[src/rtl/nor_1.sv]
// rtl/nor_1.sv - one-bit gate-level NOR slice
module nor_1 (
   output wire out,
   input  wire x,
   input  wire y
);

   wire or_xy;

   or  u_or  (or_xy, x, y);
   not u_not (out, or_xy);

endmodule

[src/rtl/nor_32.sv]
// rtl/nor_32.sv - 32-bit bitwise NOR built from gate slices, one output register stage
module nor_32 #(
   parameter int WIDTH = 32
) (
   input  logic             clk,
   input  logic             rst,
   input  logic [WIDTH-1:0] a,
   input  logic [WIDTH-1:0] b,
   output logic [WIDTH-1:0] res
);

   wire [WIDTH-1:0] nor_comb;

   // Lanes are fully independent, so an unknown operand bit only taints its own result bit.
   for (genvar i = 0; i < WIDTH; i++) begin : g_lane
      nor_1 u_nor (
         .out (nor_comb[i]),
         .x   (a[i]),
         .y   (b[i])
      );
   end

   // Reset clears to zero rather than NOR(0,0) so a fresh unit reads as idle.
   always_ff @(posedge clk) begin
      if (rst) begin
         res <= '0;
      end else begin
         res <= nor_comb;
      end
   end

endmodule

[config.mk]
export PLATFORM = asap7
export DESIGN_NAME = nor_32
export DESIGN_NICKNAME = d
export VERILOG_FILES = /design/src/rtl/nor_1.sv /design/src/rtl/nor_32.sv
export SDC_FILE = /design/constraint.sdc
export NUM_CORES = 1
export LEC_CHECK = 0
export ABC_AREA = 1
export ABC_CLOCK_PERIOD_IN_PS = 230
export BUFFER_PORTS_ARGS = -buffer_cell BUFx2_ASAP7_75t_R
export CAP_MARGIN = 20
export CORE_MARGIN = 1
export CORE_UTILIZATION = 40
export CORNER = WC
export DETAILED_ROUTE_END_ITERATION = 6
export PLACE_DENSITY_LB_ADDON = 0.3
export SLEW_MARGIN = 5
export SYNTH_ARGS = -nofsm -noshare
export SYNTH_HDL_FRONTEND = slang
export SYNTH_SLANG_ARGS = --single-unit
[constraint.sdc]
# times in ps, capacitances in fF
create_clock -name clk -period 230 [get_ports clk]
set_clock_uncertainty 20 [all_clocks]
set_input_delay 11.5 -clock clk [delete_from_list [all_inputs] [get_ports clk]]
set_output_delay 11.5 -clock clk [all_outputs]
set_load 5 [all_outputs]
# Word level (Yosys, flattened, before mapping)
# Cells that the tools add are included.
[op_classes] n_bitwise=64
[ops] operator="1-bit NOT" count=32
[ops] operator="1-bit OR" count=32
[totals] output_inout_bits=32 wordCells=65 reg_bits=32 input_bits=66

# Depth between registers and ports, before layout
# Gate-level depths: netlist of the first run.
[depth] depth_word=2 mapped_depth=3 ltp_nobuf=1

# Modules after synthesis
# From an unflattened synthesis of the first run, not the netlist that was laid out.
[hier_totals] cells_unflattened=164 hier_area_um2=22.395
[by_module_without_submodules] module="nor_32" seq_area_each_um2=9.331 area_per_inst_um2=17.729 n_inst=1 cells_each=132
[by_module_without_submodules] module="nor_1" seq_area_each_um2=0.000 area_per_inst_um2=0.146 n_inst=32 cells_each=1

# Least setup slack after synthesis of the first run
# OpenSTA, ideal clock, no wires.
[synth_path] path_kind="flip-flop to output port" start="reg res[0]" end="out res[0]" required_time_ps=198.5 path_stages_with_launch=2 t_arrival_ps=111.7 path_buffers=0 path_slack_ps=86.8 path_cell_list="DFFHQNx1 > INVx1"
[synth_lines] element="start, declared" line="nor_32.sv:9" rtl="output logic [WIDTH-1:0] res"
[synth_lines] element="start signal, assigned" line="nor_32.sv:28" rtl="res <= nor_comb;"
# No word-level cell between the ends.

# Worst setup path after layout of the first run
[layout_path] start="reg res[5]" end="out res[5]"
# No word-level cell between the ends.

==> impl_summary.md, run 1 <==
Status
The flow ran to the end, but the final reports show violations. The checks that failed: negative setup slack.

Route
The wire length on M2 is 173 microns. In the routed layout, each cell is associated on average with a via count of about 4.5. The total vias in the final route is 1872. After the first detailed-routing iteration, the DRC count stood at 19. Wire segments on M3 add up to about 300 microns in the final route. The amount of wire on M4 after detailed routing is approximately 48 microns. The number of nets with antenna violations after detailed routing is 0.

Wires add up to about 580 microns. The DRC violations left is 0. The routed length per instance is approximately 1.4 microns. The number of detailed-routing iterations run before antenna repair is 3.

Power and ir drop
Of the total power, the share spent switching nets is 28.7%. The highest ir drop seen on vdd is ~2.4 mV. The leakage power is approximately 540 nW. The share of power burned in registers is between 40% and 50%. Per report_power, the combinational group accounts for around a third of the total.

The analysis attributes to net switching a power of ~87 uW. The proportion of power drawn by the clock network is between 20% and 30%. Cell internal power was estimated by the tool at between 200 and 250 uW. The power per cell area is slightly above 7000 mW/mm^2.

Timing
Setup repair after global routing could not meet its margin everywhere. The final total negative setup slack is -370 ps. The remaining max-slew budget at the tightest pin is 59.8%. At the pin with the least slew margin, the transition time is about 130 ps. The setup violation total in the final timing report is 32. The fmax is ~4000 MHz. The count of final max-slew check failures came to 0. For the finished layout, the period the worst path requires is roughly 250 ps. The number of failing hold endpoints at the final stage is 0. Dividing the final minimum period by the clock period gives 108%. The final setup slack of the worst path is -19.5 ps.

Worst hold path
The path class of the tightest hold or removal check is in2reg. The depth of the worst hold-timing path is 5.

Critical path
In this run the worst setup path terminates at res[5]. The worst path arrival time is roughly 220 ps. The worst setup path is of the reg2out kind. At the worst endpoint, the required time is around 200 ps. The endpoint type of the worst setup path is a primary output. STA classifies the critical path startpoint as a flip-flop. Of all nets on the critical path, the largest fanout is 1.

The startpoint of the worst setup timing path is res[5].

Clocking
After clock tree synthesis, the clock-pin slew on the worst setup and hold paths is 47 ps. The H-tree was split into 2 levels. The total clock buffers created by CTS is 5.

The longest clock path from root to sink contains 2 buffers. The clock drives 32 sinks. The clock tree from TritonCTS is done. The cell at the root of the clock tree is BUFx2_ASAP7_75t_R.

GRT
The via count of the first global-routing pass is about 1800. The pin count of the biggest net entering global routing is 12. The aggregate global-route resource usage is roughly 7.6%. After global routing the overflow that remains totals 0.

The wire length of the first global-routing pass is approximately 810 microns.

Final layout
The commonest non-fill, non-tap cell in the layout is BUFx2_ASAP7_75t_R. In the final layout, the registers with the most flip-flops are res x32. The flip-flop count of the largest register after layout is 32. Ranked by flip-flop count, first place goes to res. The layout overhead on the synthesized area is 101%. Summing all non-filler instances in the final layout gives an area of approximately 42 sq um. The post-route netlist has 82.1% of its cells at a drive strength greater than 1.

In the layout the commonest cells are BUFx2_ASAP7_75t_R, BUFx3_ASAP7_75t_R, INVx1_ASAP7_75t_R, DFFHQNx1_ASAP7_75t_R, NOR3x2_ASAP7_75t_R. The number of inserted diodes is 0. After the last flow step, the layout net total stands at ~430.

Logic synthesis
In this run, distinct cell masters in the synthesized netlist total 5. The sequential cell area fraction in the yosys report is around 45%. The cell area after technology mapping is 20.8 sq um. The synthesis-stage register bit count is 32. When the netlist entered floorplanning its net count stood at approximately 170. For this run, the number of Yosys warnings is 1. Dividing the synthesized area by the synthesized cell count gives between 0.2 and 0.25 sq um. The synthesized instance count is 100.

Job
The total of max-cap violations is 0.

Placement
The congestion estimate from routability-driven global placement came to roughly 0.49. The HPWL after detailed placement is 330 microns. Before CTS, the worst setup slack after placement is around 32 ps. During placement, the flow inserted port buffers numbering 97. The placed standard-cell area is 28.8 sq um.

Floorplanning
The floorplan die area is about 85 sq um. The site row count is 26. The height of the chip is about 9 microns. The floorplan step defined a core boundary enclosing 50.4 sq um. The die width is roughly 9.2 microns. The total I/O pin count is 98. The effective utilization at floorplan is 41.4%.
worst min path at each step:
stage / startpoint / slack [ps] / endpoint
5_1_grt: b[20] / 0.6 / res[20]
6_report: a[5] / 4 / res[5]
2_1_floorplan: a[0] / -12 / res[0]
4_1_cts: b[12] / -43 / res[12]
3_5_place_dp: a[11] / 15 / res[11]
3_3_place_gp: a[11] / 15 / res[11]
cell usage after synthesis, drive strengths merged:
master	count	share of area [%]
BUF	4	5.0
NOR3	32	43
DFFHQN	32	45
INV	32	6.7
layout make-up:
cell class | instances | area, sq um
inverter | 32 | 1.40
fill | 208 | 8.57
tap | 52 | 1.52
sequential | 32 | 9.33
timing repair buffer | 264 | 19.9
multi-input combinational | 32 | 9.07
clock buffer | 8 | 0.627
routing by layer:
| layer | GRT usage [%] | part of all wire (%) |
|---|---|---|
| M5 | 5.27 | 9.3 |
| M7 | 0 | 0 |
| M3 | 15.9 | 52 |
| M2 | 13.0 | 30 |
| M6 | 0 | 0 |
| M4 | 3.14 | 8.3 |
stage by stage:
| step | utilization (%) | std cells | power [mW] | hold WS [ps] |
|---|---|---|---|---|
| 2_1_floorplan | - | 100 | 0.170 | -11.8 |
| 3_3_place_gp | 57.1 | 248 | 0.198 | 15.1 |
| 3_5_place_dp | 57.1 | 248 | 0.199 | 15.2 |
| 4_1_cts | 74.2 | 359 | 0.289 | -42.7 |
| 5_1_grt | 83.0 | 420 | 0.312 | 0.622 |
| 6_report | 83.0 | 420 | 0.303 | 3.54 |
what timing repair did:
item | in CTS | in global routing
hold buffers | 103 | 61
gates resized for setup | 32 | 0
endpoints found under the hold margin | 32 | 30
setup buffers | 0 | 0
setup endpoints to repair | 32 | 32
power groups by stage:
stage | clock (mW) | sequential [mW] | combinational (mW)
after floorplan | 0 | 0.140 | 0.0300
after global placement | 0 | 0.140 | 0.0582
after detailed placement | 0 | 0.140 | 0.0587
after CTS | 0.0731 | 0.135 | 0.0814
after global routing | 0.0771 | 0.135 | 0.0996
final | 0.0720 | 0.135 | 0.0959
critical path: stages (launching register included):
cell                  delay [ps]
DFFHQNx1_ASAP7_75t_R          85
INVx1_ASAP7_75t_R             20
BUFx3_ASAP7_75t_R             37
logic make-up (layout without fill, tap and decap cells):
| logic type | Yosys count | count (layout) | share of synthesized area, % |
|---|---|---|---|
| buffers and inverters | 36 | 304 | 11.7 |
| AND/OR/NAND/NOR | 32 | 32 | 43.5 |
| flip-flops | 32 | 32 | 44.8 |
(Power assumes the default switching activity.)
==> run 2: changes to the inputs <==
Settings changed: CORE_UTILIZATION 40 to 42.
==> run 2 against run 1 <==
The run still ends with negative setup slack unresolved. Wire length is 20% higher. Core utilization increased by 8.6 points. Sequential share of layout area fell by 0.63 points. Cell count up 2.9%. First-iteration DRC count is 53% lower. Non-clock buffer count increased by 14. Sequential power barely moved. Global-route usage up 0.90 points. Critical path depth unchanged. Largest cell class unchanged.
==> impl_summary.md, run 2 (synthesized netlist as in run 1, its figures left out) <==
Floorplanning
The total I/O pin count came to 98 (unchanged). The core region area is 47.0 sq um (was 50.4 sq um). The die width was 9.05 microns (was 9.22 microns). The effective utilization at floorplan was 44.3% (was 41.4%).

The site row count is 25 (was 26). The height of the chip is 9.05 microns (was 9.22 microns). The floorplan die area is 81.8 sq um (was 85.0 sq um).

Critical path
The total buffers and inverters traversed by the critical path is 2 (unchanged). Chain of cells forming the critical path: INVx1 > BUFx3 (unchanged). The critical path data required time is 199 ps (about the same).

The class of the most critical setup path was reg2out (unchanged). The worst path arrival time is 223 ps (was 218 ps). The cell family with the largest share of critical-path delay was flip-flops (unchanged).

The maximum single-stage delay on the critical path was 85 ps (about the same). The largest fanout of any net on the critical path was 1 (unchanged). The library cell contributing the largest single delay on the critical path is DFFHQNx1_ASAP7_75t_R (unchanged). The endpoint type of the worst setup path was a primary output (unchanged). The kind of start point of the critical path is a flip-flop (unchanged).

Timing
The setup violation total in the final timing report is 32 (unchanged). The minimum period implied by the final worst setup slack is 255 ps (was 249 ps). The final total negative setup slack is -519 ps (was -370 ps). RSZ-0062 raised after global routing: yes (unchanged).

The remaining max-slew budget at the tightest pin was 75.2% (was 59.8%). The slew at the pin closest to its max-slew limit came to 79.2 ps (was 129 ps). The fmax came to 3920 MHz (was 4010 MHz). The count of final max-slew check failures is 0 (unchanged). The final setup slack of the worst path was -24.8 ps (was -19.5 ps). The number of failing hold endpoints at the final stage came to 0 (unchanged). The period utilization came to 111% (was 108%).

Worst hold path
The end of the worst hold path is res[14] (was res[5]). The worst hold-check path type is in2reg (unchanged). The depth of the worst hold-timing path is 5 (unchanged). The source of the worst hold timing path is b[14] (was a[5]).

Clocking
The number of setup buffers added after CTS is 0 (unchanged). The post-CTS clock slew at the launch and capture registers of the worst setup and hold paths is 48 ps (was 47 ps). The cell at the root of the clock tree is BUFx2_ASAP7_75t_R (unchanged). The count of clock tree sinks is 32 (unchanged).

The H-tree level count is 2 (unchanged). The maximum root-to-sink buffer count came to 2 (unchanged). The clock tree from TritonCTS is done (unchanged). The total clock buffers created by CTS came to 5 (unchanged).

GRT
The wire length of the first global-routing pass came to 833 microns (was 805 microns). The pin count of the biggest net entering global routing is 11 (was 12). The via count of the first global-routing pass was 1916 (was 1830). The total congestion overflow is 0 (unchanged). The aggregate global-route resource usage is 8.51% (was 7.61%).

Route
The DRC violations left is 0 (unchanged). The total vias in the final route is 2037 (was 1872). The routed length per instance came to 1.61 microns (was 1.38 microns).

The number of detailed-routing iterations run before antenna repair is 3 (unchanged). The aggregate routed wire length is 694 microns (was 580 microns). The number of nets with antenna violations after detailed routing is 0 (unchanged). The via density per instance is 4.72 (was 4.46). The first-iteration detailed-routing DRC count is 9 (was 19).

Final layout
Most used cells in the layout excluding fill and tap cells: BUFx2_ASAP7_75t_R, INVx1_ASAP7_75t_R, BUFx3_ASAP7_75t_R, DFFHQNx1_ASAP7_75t_R, NOR3x2_ASAP7_75t_R (was BUFx2_ASAP7_75t_R, BUFx3_ASAP7_75t_R, INVx1_ASAP7_75t_R, DFFHQNx1_ASAP7_75t_R, NOR3x2_ASAP7_75t_R). The largest register by flop count is res (unchanged). Registers with the most flip-flops: res x32 (unchanged). The ratio of cells with drive above 1 in the final layout is 82.7% (was 82.1%). The utilization after layout is 91.6% (was 83.0%). The final-layout fill cell count was 164 (was 208).

The layout overhead on the synthesized area came to 107% (was 101%). The commonest non-fill, non-tap cell in the layout is BUFx2_ASAP7_75t_R (unchanged). The flip-flop count of the largest register after layout came to 32 (unchanged). The number of nets in the final layout was 447 (was 433). The number of inserted diodes is 0 (unchanged).

Power and ir drop
The power per cell area was 7230 mW/mm^2 (was 7240 mW/mm^2). The highest ir drop seen on vdd came to 1.99 mV (was 2.41 mV). The leakage power is 567 nW (was 539 nW).

Status
Status: finished, violations left (unchanged). Failing checks: negative setup slack (unchanged).

Placement
The port buffer count is 97 (unchanged). The estimated wirelength of the detail-placed design is 341 microns (was 330 microns). The placer congestion estimate came to 0.515 (was 0.495).

Job
The total of max-cap violations was 0 (unchanged).
## run 2: area by class of cell
| cell class | count | area, sq um | area share, % |
|---|---|---|---|
| Clock buffer | 7 | 0.598 | 1.39 |
| Clock inverter | 1 | 0.0729 | 0.169 |
| Inverter | 32 | 1.40 | 3.25 |
| Multi-Input combinational cell | 32 | 9.07 | 21.1 |
| Sequential cell | 32 | 9.33 | 21.7 |
| Tap cell | 50 | 1.46 | 3.39 |
| Timing Repair Buffer | 278 | 21.1 | 49.1 |
## run 2: layer usage
| metal | track usage, % | up-vias | wire length (microns) | part of all wire, % |
|---|---|---|---|---|
| M7 | 0 | - | 0 | 0 |
| M6 | 0 | 0 | 0 | 0 |
| M5 | 5.83 | 0 | 59 | 8.5 |
| M4 | 3.44 | 59 | 61 | 8.8 |
| M3 | 18.9 | 133 | 374 | 54 |
| M2 | 13.3 | 1011 | 198 | 29 |
| M1 | - | 834 | - | - |
## run 2: repair_timing
action                                 in CTS  in global routing
endpoints found under the hold margin      32                 30
resized for setup                          32                  0
setup endpoints to repair                  32                 32
pin swaps                                   0                  0
cloned                                      0                  0
hold buffers                              102                 73
## run 2: where the power goes
part / internal, mW / switching (mW)
Clock: 0.0311 / 0.0442
Sequential: 0.133 / 0.00157
Combinational: 0.0545 / 0.0460
## run 2: metrics by stage
step                      cell area, sq um  hold WS (ps)  power (mW)  setup slack [ps]  cells
after floorplan                       20.8         -11.8       0.170              86.8    100
after global placement                29.2          14.8       0.200              33.8    249
after detailed placement              29.2          15.4       0.201              31.9    249
after CTS                             37.7         -44.8       0.293             -18.0    359
after global routing                  43.1        -0.567       0.320             -36.5    432
final                                 43.1          4.70       0.311             -24.8    432
## run 2: how the worst max path moves through the flow
stage,start,to,slack [ps],cells past startpoint
4_1_cts,res[16],res[16],-18,2
3_5_place_dp,rst,res[2],32,3
3_3_place_gp,rst,res[31],34,3
5_1_grt,res[28],res[28],-36,2
6_report,res[28],res[28],-25,2
2_1_floorplan,res[0],res[0],87,1
==> run 3: changes to the inputs <==
Settings changed: ABC_CLOCK_PERIOD_IN_PS 230 to 330.
Clock period 230 ps to 330 ps, I/O delays scaled along.
==> run 3 against run 2 <==
The run now ends clean. Critical path depth unchanged. Cell count decreased by 4.2%. Global-route usage decreased by 0.13 points. Combinational power decreased by 35%. Design area decreased by 4.8%. Count of clock-buffer cells in the layout increased by 1. Core utilization decreased by 4.4 points. Sequential share of layout area increased by 1.1 points. Largest power group unchanged.
==> impl_summary.md, run 3 (synthesized netlist as in run 1, its figures left out) <==
Timing
The count of final max-slew check failures is 0 (unchanged). The remaining max-slew budget at the tightest pin is 65.6% (was 75.2%). The minimum period implied by the final worst setup slack is ~260 ps. The fmax is slightly below 4000 MHz. Dividing the final minimum period by the clock period gives roughly 79%. The number of failing hold endpoints at the final stage came to 0 (unchanged).

The setup violation total in the final timing report is 0 (was 32). The slew at the pin closest to its max-slew limit came to 110 ps (was 79.2 ps). RSZ-0062 raised after global routing: no (was yes). The final-layout worst hold slack is 4.16 ps (was 4.70 ps). The final total negative setup slack is 0 ps (was -519 ps).

Final layout
The final cell count without fillers is 414 (was 432). The largest register by flop count is res (unchanged). The final-layout fill cell count is 189 (was 164). The ratio of cells with drive above 1 in the final layout is 81.9% (was 82.7%).

The post-layout instance area is 41.0 sq um (was 43.1 sq um). The layout overhead on the synthesized area was 96.5% (was 107%). Registers with the most flip-flops: res x32 (unchanged). The number of nets in the final layout is 429 (was 447).

The commonest non-fill, non-tap cell in the layout is BUFx2_ASAP7_75t_R (unchanged). Most used cells in the layout excluding fill and tap cells: BUFx2_ASAP7_75t_R, INVx1_ASAP7_75t_R, DFFHQNx1_ASAP7_75t_R (was BUFx2_ASAP7_75t_R, INVx1_ASAP7_75t_R, BUFx3_ASAP7_75t_R, DFFHQNx1_ASAP7_75t_R, NOR3x2_ASAP7_75t_R). The flip-flop count of the largest register after layout is 32 (unchanged).

The number of inserted diodes is 0 (unchanged).

Clocking
The clock tree from TritonCTS was done (unchanged). The cell at the root of the clock tree was BUFx2_ASAP7_75t_R (unchanged). The total clock buffers created by CTS was 5 (unchanged). The post-cts gate resize count is 0 (was 32). The maximum root-to-sink buffer count is 2 (unchanged). The H-tree level count is 2 (unchanged). The post-CTS clock slew at the launch and capture registers of the worst setup and hold paths came to 46 ps (was 48 ps).

The count of clock tree sinks is 32 (unchanged).

Route
The number of nets with antenna violations after detailed routing is 0 (unchanged). The aggregate routed wire length is 628 microns (was 694 microns). The amount of wire on M4 after detailed routing came to 51 microns (was 61 microns).

The wire length on M2 is 162 microns (was 198 microns). The number of detailed-routing iterations run before antenna repair came to 3 (unchanged). The first-iteration detailed-routing DRC count is 9 (unchanged). The DRC violations left is 0 (unchanged).

The routed length per instance is 1.52 microns (was 1.61 microns). The M3 wirelength from detailed routing is 354 microns (was 374 microns). The top metal layer carrying routed signals is M5 (unchanged). The total vias in the final route is 1918 (was 2037).

The via density per instance is 4.63 (was 4.72).

Placement
The number of instances in the placed design is 246 (was 249). The estimated wirelength of the detail-placed design is 357 microns (was 341 microns). The placer congestion estimate came to 0.522 (was 0.515). The port buffer count came to 97 (unchanged). The placed standard-cell area is 28.7 sq um (was 29.2 sq um).

Critical path
The worst path arrival time was 223 ps (about the same). The largest fanout of any net on the critical path is 1 (unchanged). The kind of start point of the critical path is a flip-flop (unchanged).

The class of the most critical setup path is reg2out (unchanged). The critical path data required time is 294 ps (was 199 ps). The endpoint type of the worst setup path is a primary output (unchanged).

GRT
The wire length of the first global-routing pass was 815 microns (was 833 microns). The total congestion overflow came to 0 (unchanged). The via count of the first global-routing pass is 2005 (was 1916). The aggregate global-route resource usage was 8.38% (was 8.51%).

The pin count of the biggest net entering global routing was 14 (was 11).

Power and ir drop
The share of power burned in registers is 45.1% (was 43.4%). The proportion of power drawn by combinational gates is 31.3% (was 32.4%). The highest ir drop seen on vdd is 1.48 mV (was 1.99 mV).

The net switching power figure is 59.9 uW (was 91.7 uW). The net switching fraction of the power came to 28.7% (was 29.5%). The power per cell area is 5090 mW/mm^2 (was 7230 mW/mm^2). The total internal power came to 148 uW (was 219 uW).

The leakage power is 503 nW (was 567 nW). The proportion of power drawn by the clock network is 23.5% (was 24.2%).

Floorplanning
The height of the chip is 9.05 microns (unchanged). The core region area was 47.0 sq um (unchanged). The effective utilization at floorplan is 44.3% (unchanged). The floorplan die area is 81.8 sq um (unchanged). The site row count is 25 (unchanged). The total I/O pin count came to 98 (unchanged). The die width was 9.05 microns (unchanged).

Status
Status: completed (was finished, violations left).

Job
The total of max-cap violations is 0 (unchanged).

Worst hold path
The worst hold-check path type is in2reg (unchanged).
[run 3: cell count changes in the layout (fill, tap and decap cells not counted), sizes merged]
cell and change:
BUF -17, INV -1
[run 3: power by group through the flow]
| stage | clock network [mW] | logic, mW | registers [mW] |
|---|---|---|---|
| 2_1_floorplan | 0 | 0.0210 | 0.0977 |
| 3_3_place_gp | 0 | 0.0404 | 0.0977 |
| 3_5_place_dp | 0 | 0.0410 | 0.0978 |
| 4_1_cts | 0.0499 | 0.0553 | 0.0942 |
| 5_1_grt | 0.0525 | 0.0678 | 0.0943 |
| 6_report | 0.0491 | 0.0654 | 0.0942 |
[run 3: cell type report]
| cell class | count | area, sq um | area share, % |
|---|---|---|---|
| repair buffers | 260 | 19.1 | 46.6 |
| flip-flops and latches | 32 | 9.33 | 22.8 |
| multi-input cells | 32 | 9.07 | 22.1 |
| well taps | 50 | 1.46 | 3.56 |
| inverters | 32 | 1.40 | 3.42 |
| clock buffers | 8 | 0.627 | 1.53 |
[run 3: metal layers]
metal / GRT usage (%) / vias to the layer above
M6: 0 / 0
M3: 18.9 / 126
M5: 6.98 / 0
M7: 0 / -
M2: 12.0 / 933
M4: 3.13 / 64
M1: - / 795
[run 3: path summary, 6_finish.rpt]
path	startpoint	to	slack, ps	cells past startpoint
max	res[16]	res[16]	70	2
min	rst	res[27]	4	3
[run 3: worst max-delay path, stage by stage, from the launching register on]
cell,delay [ps]
DFFHQNx1_ASAP7_75t_R,85
INVx1_ASAP7_75t_R,21
BUFx2_ASAP7_75t_R,45
[run 3: timing repair]
item,4_1_cts,5_1_grt
hold buffers,102,58
endpoints found under the setup margin,0,0
setup buffers,0,0
hold endpoints to repair,32,29
[run 3: through the flow]
| step | util, % | power [mW] | worst slack, ps |
|---|---|---|---|
| after floorplan | - | 0.119 | 182 |
| after global placement | 61.0 | 0.138 | 100 |
| after detailed placement | 61.0 | 0.139 | 97.1 |
| after CTS | 78.1 | 0.199 | 72.4 |
| after global routing | 87.1 | 0.215 | 59.6 |
| final | 87.1 | 0.209 | 70.1 |
